## config.mk

```make
export PLATFORM = ihp-sg13g2
export DESIGN_NAME = multi_mode_flip_flop_bank_flat
export DESIGN_NICKNAME = d
export VERILOG_FILES = /design/src/rtl/multi_mode_flip_flop_bank_if.sv /design/src/rtl/multi_mode_flip_flop_bank.sv /design/src/flat_wrapper.sv
export SDC_FILE = /design/constraint.sdc
export NUM_CORES = 1
export LEC_CHECK = 0
export BUFFER_PORTS_ARGS = -buffer_cell sg13g2_buf_1
export CORE_AREA = 24 24 103 106
export CTS_CLUSTER_DIAMETER = 200
export DETAILED_ROUTE_END_ITERATION = 12
export DIE_AREA = 0 0 127 130
export PLACE_DENSITY = 0.76
export SETUP_SLACK_MARGIN = 0.5
export SYNTH_ARGS = -nofsm -noshare
export SYNTH_HDL_FRONTEND = slang
export SYNTH_SLANG_ARGS = --single-unit
```

## constraint.sdc

```tcl
create_clock -name clock -period 0.85 [get_ports clock]
set_input_delay 0.0425 -clock clock [delete_from_list [all_inputs] [get_ports clock]]
set_output_delay 0.0425 -clock clock [all_outputs]
set_load 0.02 [all_outputs]
```

## src/rtl/multi_mode_flip_flop_bank_if.sv

```systemverilog
// Purpose : Bundles the control, data and status signals of
//           multi_mode_flip_flop_bank so the driver and the bank share one
//           connection object.
// Modports: master - drives en/sync_clr/mode/a/b/err_clr, observes the state
//                    and the error status.
//           slave  - the flip-flop bank itself (the reverse directions).
// Signals : en, sync_clr, mode[1:0], a/b[WIDTH], err_clr   (master -> slave)
//           q, q_bar[WIDTH], illegal, illegal_bits[WIDTH],
//           illegal_count[CNT_WIDTH], sticky_err           (slave -> master)
interface multi_mode_flip_flop_bank_if #(
  parameter int WIDTH     = 8,
  parameter int CNT_WIDTH = 8
);
  logic                 en;
  logic                 sync_clr;
  logic [1:0]           mode;
  logic [WIDTH-1:0]     a;
  logic [WIDTH-1:0]     b;
  logic                 err_clr;
  logic [WIDTH-1:0]     q;
  logic [WIDTH-1:0]     q_bar;
  logic                 illegal;
  logic [WIDTH-1:0]     illegal_bits;
  logic [CNT_WIDTH-1:0] illegal_count;
  logic                 sticky_err;

  modport master (
    output en, sync_clr, mode, a, b, err_clr,
    input  q, q_bar, illegal, illegal_bits, illegal_count, sticky_err
  );

  modport slave (
    input  en, sync_clr, mode, a, b, err_clr,
    output q, q_bar, illegal, illegal_bits, illegal_count, sticky_err
  );
endinterface

```

## src/rtl/multi_mode_flip_flop_bank.sv

```systemverilog
// Purpose : WIDTH-bit bank of edge-triggered flip-flops whose behaviour (SR,
//           JK, D or T) is chosen at run time for all bits at once. Also
//           detects SR inputs with S=R=1, reporting a one-cycle pulse, the
//           offending bit mask, a saturating event counter and a sticky flag.
// Ports   : clock - rising-edge clock
//           reset - asynchronous, active-high reset
//           bus   - slave side of multi_mode_flip_flop_bank_if
//                   (en, sync_clr, mode, a, b, err_clr in;
//                    q, q_bar, illegal, illegal_bits, illegal_count,
//                    sticky_err out)
module multi_mode_flip_flop_bank #(
  parameter int               WIDTH       = 8,
  parameter logic [WIDTH-1:0] RESET_VALUE = {WIDTH{1'b0}},
  parameter int               SR_POLICY   = 0,
  parameter int               CNT_WIDTH   = 8
) (
  input logic                          clock,
  input logic                          reset,
  multi_mode_flip_flop_bank_if.slave   bus
);

  localparam logic [1:0] MODE_SR = 2'b00;
  localparam logic [1:0] MODE_JK = 2'b01;
  localparam logic [1:0] MODE_D  = 2'b10;
  localparam logic [1:0] MODE_T  = 2'b11;

  localparam logic [CNT_WIDTH-1:0] CNT_MAX = {CNT_WIDTH{1'b1}};

  logic [WIDTH-1:0]     q_r;
  logic [WIDTH-1:0]     next_q_s;
  logic                 illegal_r;
  logic [WIDTH-1:0]     illegal_bits_r;
  logic [CNT_WIDTH-1:0] count_r;
  logic [CNT_WIDTH-1:0] count_base_s;
  logic [CNT_WIDTH-1:0] count_next_s;
  logic                 sticky_r;
  logic                 illegal_edge_s;

  // Resolution of S=R=1 for one bit; the result is always a defined level.
  function automatic logic sr_both_bit(input logic cur);
    logic res;
    case (SR_POLICY)
      1:       res = 1'b1;
      2:       res = 1'b0;
      default: res = cur;
    endcase
    return res;
  endfunction

  // An illegal edge only counts when the SR inputs would actually be used.
  assign illegal_edge_s = bus.en && !bus.sync_clr && (bus.mode == MODE_SR) &&
                          ((bus.a & bus.b) != {WIDTH{1'b0}});

  // Per-bit next state for the selected mode (en/sync_clr applied later).
  always_comb begin
    next_q_s = q_r;
    for (int i = 0; i < WIDTH; i++) begin
      case (bus.mode)
        MODE_SR: begin
          case ({bus.a[i], bus.b[i]})
            2'b01:   next_q_s[i] = 1'b0;
            2'b10:   next_q_s[i] = 1'b1;
            2'b11:   next_q_s[i] = sr_both_bit(q_r[i]);
            default: next_q_s[i] = q_r[i];
          endcase
        end
        MODE_JK: begin
          case ({bus.a[i], bus.b[i]})
            2'b01:   next_q_s[i] = 1'b0;
            2'b10:   next_q_s[i] = 1'b1;
            2'b11:   next_q_s[i] = ~q_r[i];
            default: next_q_s[i] = q_r[i];
          endcase
        end
        MODE_D:  next_q_s[i] = bus.a[i];
        MODE_T:  next_q_s[i] = q_r[i] ^ bus.a[i];
        default: next_q_s[i] = q_r[i];
      endcase
    end
  end

  // Counter update: err_clr is applied before a same-edge illegal event.
  always_comb begin
    count_base_s = count_r;
    count_next_s = count_r;
    if (bus.err_clr) begin
      count_base_s = {CNT_WIDTH{1'b0}};
    end else begin
      count_base_s = count_r;
    end
    if (illegal_edge_s && (count_base_s != CNT_MAX)) begin
      count_next_s = count_base_s + CNT_WIDTH'(1);
    end else begin
      count_next_s = count_base_s;
    end
  end

  // Flip-flop state: sync_clr beats en, en = 0 holds.
  always_ff @(posedge clock or posedge reset) begin
    if (reset) begin
      q_r <= RESET_VALUE;
    end else if (bus.sync_clr) begin
      q_r <= RESET_VALUE;
    end else if (bus.en) begin
      q_r <= next_q_s;
    end else begin
      q_r <= q_r;
    end
  end

  // Error status registers; independent of sync_clr except via the edge qualifier.
  always_ff @(posedge clock or posedge reset) begin
    if (reset) begin
      illegal_r      <= 1'b0;
      illegal_bits_r <= {WIDTH{1'b0}};
      count_r        <= {CNT_WIDTH{1'b0}};
      sticky_r       <= 1'b0;
    end else begin
      illegal_r      <= illegal_edge_s;
      illegal_bits_r <= illegal_edge_s ? (bus.a & bus.b) : {WIDTH{1'b0}};
      count_r        <= count_next_s;
      sticky_r       <= (sticky_r && !bus.err_clr) || illegal_edge_s;
    end
  end

  assign bus.q             = q_r;
  assign bus.q_bar         = ~q_r;
  assign bus.illegal       = illegal_r;
  assign bus.illegal_bits  = illegal_bits_r;
  assign bus.illegal_count = count_r;
  assign bus.sticky_err    = sticky_r;

endmodule

```

## src/flat_wrapper.sv

```systemverilog
// flat-port wrapper written by rule: the top's interface ports become plain ports
module multi_mode_flip_flop_bank_flat 
#(
  parameter int               WIDTH       = 8,
  parameter logic [WIDTH-1:0] RESET_VALUE = {WIDTH{1'b0}},
  parameter int               SR_POLICY   = 0,
  parameter int               CNT_WIDTH   = 8
)
  (clock, reset, bus_en, bus_sync_clr, bus_mode, bus_a, bus_b, bus_err_clr, bus_q, bus_q_bar, bus_illegal, bus_illegal_bits, bus_illegal_count, bus_sticky_err);
  multi_mode_flip_flop_bank_if #(.WIDTH(WIDTH), .CNT_WIDTH(CNT_WIDTH)) bus_i ();
  input logic clock;
  input logic reset;
  input wire logic [$bits(bus_i.en)-1:0] bus_en;
  input wire logic [$bits(bus_i.sync_clr)-1:0] bus_sync_clr;
  input wire logic [$bits(bus_i.mode)-1:0] bus_mode;
  input wire logic [$bits(bus_i.a)-1:0] bus_a;
  input wire logic [$bits(bus_i.b)-1:0] bus_b;
  input wire logic [$bits(bus_i.err_clr)-1:0] bus_err_clr;
  output wire logic [$bits(bus_i.q)-1:0] bus_q;
  output wire logic [$bits(bus_i.q_bar)-1:0] bus_q_bar;
  output wire logic [$bits(bus_i.illegal)-1:0] bus_illegal;
  output wire logic [$bits(bus_i.illegal_bits)-1:0] bus_illegal_bits;
  output wire logic [$bits(bus_i.illegal_count)-1:0] bus_illegal_count;
  output wire logic [$bits(bus_i.sticky_err)-1:0] bus_sticky_err;
  assign bus_i.en = bus_en;
  assign bus_i.sync_clr = bus_sync_clr;
  assign bus_i.mode = bus_mode;
  assign bus_i.a = bus_a;
  assign bus_i.b = bus_b;
  assign bus_i.err_clr = bus_err_clr;
  assign bus_q = bus_i.q;
  assign bus_q_bar = bus_i.q_bar;
  assign bus_illegal = bus_i.illegal;
  assign bus_illegal_bits = bus_i.illegal_bits;
  assign bus_illegal_count = bus_i.illegal_count;
  assign bus_sticky_err = bus_i.sticky_err;
  multi_mode_flip_flop_bank #(.WIDTH(WIDTH), .RESET_VALUE(RESET_VALUE), .SR_POLICY(SR_POLICY), .CNT_WIDTH(CNT_WIDTH)) u_core (.clock(clock), .reset(reset), .bus(bus_i));
endmodule
```

; Yosys cells after proc, flatten, opt, wreduce, memory -nomap -nowiden
; Cells that the tools add are included.
; W data, S select, Z words.
[word_totals]
regBits = 26
inputBits = 23
output_inout_bits = 34
word_cells = 123
[op_classes]
addsub = 1
n_eq_ne = 44
mux = 29
n_bitwise = 18
n_reduce_logical = 19
[op_table]
columns = op, count
row1 = $mux W8, 5
row2 = $eq A2 B2 Y1 const B, 18
row3 = $ne A5 B5 Y1 const B, 7
row4 = $ne A4 B4 Y1 const B, 8
row5 = $pmux W1 S4, 8
row6 = $pmux W1 S3, 8
row7 = $reduce_and A3 Y1, 8
row8 = $eq A2 B1 Y1 const B, 9
row9 = $pmux W1 S2, 8
row10 = $add A8 B1 Y8 const B, 1
row11 = $and A8 B8 Y8, 1
row12 = $ne A8 B8 Y1 const B, 1
row13 = $not A1 Y1, 8
row14 = $not A8 Y8, 1
row15 = $reduce_bool A8 Y1, 1
row16 = $xor A1 B1 Y1, 8
row17 = $logic_and A1 B1 Y1, 5
row18 = $ne A5 B2 Y1 const B, 1
row19 = $logic_not A1 Y1, 2
row20 = $logic_not A2 Y1, 1
row21 = $reduce_bool A2 Y1, 1
row22 = $logic_or A1 B1 Y1, 1

; Logic depth before layout (Yosys ltp)
[depth]
depth_word = 6
mapped_depth = 6
depth_no_buf = 4

; Least setup slack after synthesis
; Ideal clock, no wire load.
[synth_path]
path_kind = reg-to-reg
start = register u_core.count_r[2] (netlist: u_core.bus.illegal_count[2])
end = register u_core.count_r[6] (netlist: u_core.bus.illegal_count[6])
setup_time_ps = 118
arrival_time_ps = 872
t_required_ps = 732
path_slack_ps = -140
stages_incl_launch_ff = 5
n_path_buf = 0
synth_period_minus_slack_ps = 990
cell_sequence = dfrbpq_1 nand4_1 nor3_1 nand4_1 mux2_1
[synth_between]
elab_chain_len = 4
word_cells_on_any_way = 5
cone_classes = add/sub (1) / eq/ne (1) / mux (2) / reduce/logical (1)
[synth_lines]
columns = item, line_no
row1 = "start, declared", multi_mode_flip_flop_bank.sv:33  ; logic [CNT_WIDTH-1:0] count_r;
row2 = "start signal, assigned", multi_mode_flip_flop_bank.sv:116  ; count_r <= {CNT_WIDTH{1'b0}};
row3 = "start signal, assigned", multi_mode_flip_flop_bank.sv:121  ; count_r <= count_next_s;
row4 = $mux W8 *, multi_mode_flip_flop_bank.sv:86  ; if (bus.err_clr) begin
row5 = branches (longest 2 deep; another with $add A8 B1 Y8), -
row6 = $mux W8 *, multi_mode_flip_flop_bank.sv:91  ; if (illegal_edge_s && (count_base_s != CNT_MAX)) begin
row7 = net u_core.count_next_s[6], multi_mode_flip_flop_bank.sv:35  ; logic [CNT_WIDTH-1:0] count_next_s;
; Mark *: on every way through the listed nets, which the timed path passes.
; A chain may end at the register's enable or synchronous reset.

; Worst setup path after layout
[layout_path]
start = register u_core.count_r[0] (netlist: u_core.bus.illegal_count[0])
end = register u_core.count_r[4] (netlist: u_core.bus.illegal_count[4])
; The elaborated chain is that of the path after synthesis.

==> results.ini <==
[route]
vias = 1883
firstDrtPassIters = 4
via_per_inst = 5.959
drc = 0
dr_wl_metal3_um = 3398
ant_nets = 0
drt_iter0_markers = 158
wl_metal2_um = 4804
wire_per_inst_um = 27.34
wl_metal4_um = 438
wl_um = 8641

[floorplanning]
die_h_um = 130
taps = 0
start_util_pct = 45.33
io_pins = 57
die_w_um = 127
die_area_um2 = 16510
placementRows = 21
core_um2 = 6249

[worst_hold_path]
hold_depth = 2
whs_endpoint = u_core.bus.illegal_count[7]
holdCritPathClass = in -> reg
hp-start = bus_err_clr

[timing]
hold_viol = 0
finalCritPeriodShare_pct = 118.0
finalCriticalPeriod_ns = 1.003
setup_viol = 9
fmax_mhz = 997.3
worstMarginPinSlew_ns = 0.2139
slew_headroom_pct = 91.47
drv_slew = 0
setup_ws_ns = -0.1527
rsz0062_at_grt = true
finalClockSkew_ns = 0.004094
whs_ns = 0.05727
drv_fanout = 0

[global_route]
grt_usage_pct = 6.385
grt_max_degree = 9
grt_pass1_vias = 1768
antenna_found_initial = 0
overflow = 0
grt_pass1_wl_um = 12010

[synth]
syn_area_per_cell_um2 = 15.56
synthCells = 182
synthMuxAreaShare_pct = 1.922
synth_most_common_cell = dfrbpq_1
synth.distinct_cells = 25
synthFlopType = dfrbpq_1
yosysWarnings = 1
synth.largest_area_cell = dfrbpq_1
synth_comb_area_leader = simple AND/OR/NAND/NOR gates
synthTopCellsByArea = dfrbpq_1 (45%), o21ai_1 (7.0%), a22oi_1 (5.0%), and3_1 (4.5%), nand3b_1 (3.6%)
yosys.area.top_type_share_pct = 44.98
synth_xor_area_share_pct = 1.025
synth.top_cells.by_count = dfrbpq_1 (26), o21ai_1 (22), a22oi_1 (13), inv_1 (13), nor2_1 (12)
syn_nets = 205
synth_seq_area_share_pct = 44.98
synth_compound_area_share_pct = 15.62
synthSimpleGateAreaFrac_pct = 28.19
synth_seq_cells = 26
synth_area_um2 = 2832

[pwr]
p_leak_nw = 134.9
cellPowerDensity_nw_per_um2 = 569.0
combPwrFrac_pct = 25.9
intPower_mw = 2.424
p_seq_share_pct = 57.9
ir_worst_vdd_uv = 8239
swShare_pct = 20.30
power.total_mw = 3.041
p_switching_uw = 617.3
clkPwrFrac_pct = 16.2

[cells_and_area]
n_antenna_cell = 0
multiInputGateArea_um2 = 1344
stdcell_area_um2 = 5345
fillers = 197
ff_latch_area_um2 = 1310
area_growth_pct = 88.73
num-nets-final = 339
drive_gt1_share_pct = 38.61
finish.utilization_pct = 85.54

[setup_path]
setup.worst_path.start_class = register
worstPathRequired_ns = 0.89
r2r_end = u_core.bus.illegal_count[4]
crit_path_cell_trace = buf_2 > buf_8 > and2_1 > and3_1 > nand3_1 > a221oi_1
startpoint = u_core.bus.illegal_count[0]
max_stage_delay_ns = 0.20
arrival_ns = 1.04
slowest_stage = dfrbpq_2
critical_path_class = reg -> reg
crit_family = simple AND/OR/NAND/NOR gates
rr_worst_depth = 6
end_kind = register
cp_max_fo = 2
worstReg2RegStart = u_core.bus.illegal_count[0]
worstPathBufferInverterCount = 2
r2r_slack_ns = -0.15

[placed_design]
place_congestion = 0.5138
portBuffers = 56
dpl_cell_area_um2 = 3576
dp_hpwl_um = 5604

[clock_tree]
cts_tree = built
clkTransAtPathRegs_ns = 0.05
clk_latency_ns = 0.20
cts_buffers = 5
cts-root-buf = buf_4
cts_sinks = 26
clockBufferDepth = 2
cts_max_level = 2

[flow_run]
cap_violations = 0

[outcome]
status = finished with violations
violations = setup timing

[layer usage]
metal	vias up	global-route usage (%)	share of wire [%]
Metal4	0	0	5.1
Metal2	864	16.74	56
Metal3	74	9.521	39
Metal5	-	0	0
Metal1	945	-	-
[power groups by stage]
stage	registers [mW]	clock network (mW)	logic (mW)
2_1_floorplan	1.79	0	0.206
3_3_place_gp	1.77	0	0.373
3_5_place_dp	1.77	0	0.380
4_1_cts	1.77	0.494	0.565
5_1_grt	1.76	0.536	0.835
6_report	1.76	0.492	0.788
[how the worst max path moves through the flow]
| stage | to | slack, ns | cells after the start |
|---|---|---|---|
| floorplan | u_core.bus.illegal_count[1] | -0.08 | 4 |
| global placement | u_core.bus.illegal_count[1] | -0.08 | 4 |
| detailed placement | u_core.bus.illegal_count[2] | -0.11 | 4 |
| CTS | u_core.bus.illegal_count[2] | -0.09 | 4 |
| global route | u_core.bus.illegal_count[3] | -0.21 | 8 |
| finish | u_core.bus.illegal_count[4] | -0.15 | 6 |
[logic make-up after synthesis]
logic type             count (synthesis)
multiplexers                           3
XOR/XNOR                               2
AND/OR/NAND/NOR                       81
buffers and inverters                 25
flip-flops                            26
AO/OA/AOI/OAI                         45
[worst reg2reg max path, stage by stage, from the launching register on]
cell and delay, ns:
dfrbpq_2 0.20, buf_2 0.08, buf_8 0.07, and2_1 0.09, and3_1 0.12, nand3_1 0.10, a221oi_1 0.20
[through the flow]
step	std cells	worst slack, ns	TNS [ns]
4_1_cts	295	-0.08897	-0.5048
2_1_floorplan	182	-0.08473	-0.2388
3_3_place_gp	280	-0.07870	-0.4407
3_5_place_dp	280	-0.1099	-0.6338
5_1_grt	316	-0.2090	-1.378
6_report	316	-0.1527	-0.8559
[placed cells by master, fill, tap and decap left out]
cell	netlist	layout
nand2_2	0	3
dfrbpq_1	26	6
inv_4	1	6
mux2_1	3	3
dfrbpq_2	0	20
buf_16	0	19
a22oi_1	13	13
nand2b_1	3	3
nor4_2	1	1
xnor2_1	2	2
buf_2	0	18
nor3_1	8	7
buf_8	4	42
buf_1	6	57
inv_8	0	3
and2_1	5	4
a21oi_1	8	8
or2_1	2	2
nor3_2	0	1
buf_4	1	7
inv_1	13	6
and3_1	10	10
and2_2	0	1
nor2b_1	11	11
nand3_1	3	3
nand4_1	9	9
o21ai_1	22	22
or4_1	1	1
inv_2	0	1
a221oi_1	2	2
nand3b_1	8	8
nor2_1	12	12
nand2_1	8	5
[flip-flops by register name, summed over array words and instances, names as in the netlist]
register	count
u_core.bus.illegal	1
u_core.bus.q	8
u_core.bus.sticky_err	1
u_core.bus.illegal_bits	8
u_core.bus.illegal_count	8
[final cells by class]
| cell class | count | share of cell area, % |
|---|---|---|
| repair buffers | 138 | 45.99 |
| multi-input cells | 131 | 25.15 |
| flip-flops and latches | 26 | 24.51 |
| inverters | 14 | 2.783 |
| clock buffers | 5 | 1.358 |
| clock inverters | 2 | 0.2037 |
[what timing repair did]
item | CTS | global route
hold buffers | 0 | 0
setup buffers | 8 | 21
endpoints found under the setup margin | 68 | 60
gates cloned | 0 | 0
gates resized for setup | 116 | 48
pin swaps | 16 | 14
No activity file was read; power rests on OpenSTA's default activity.
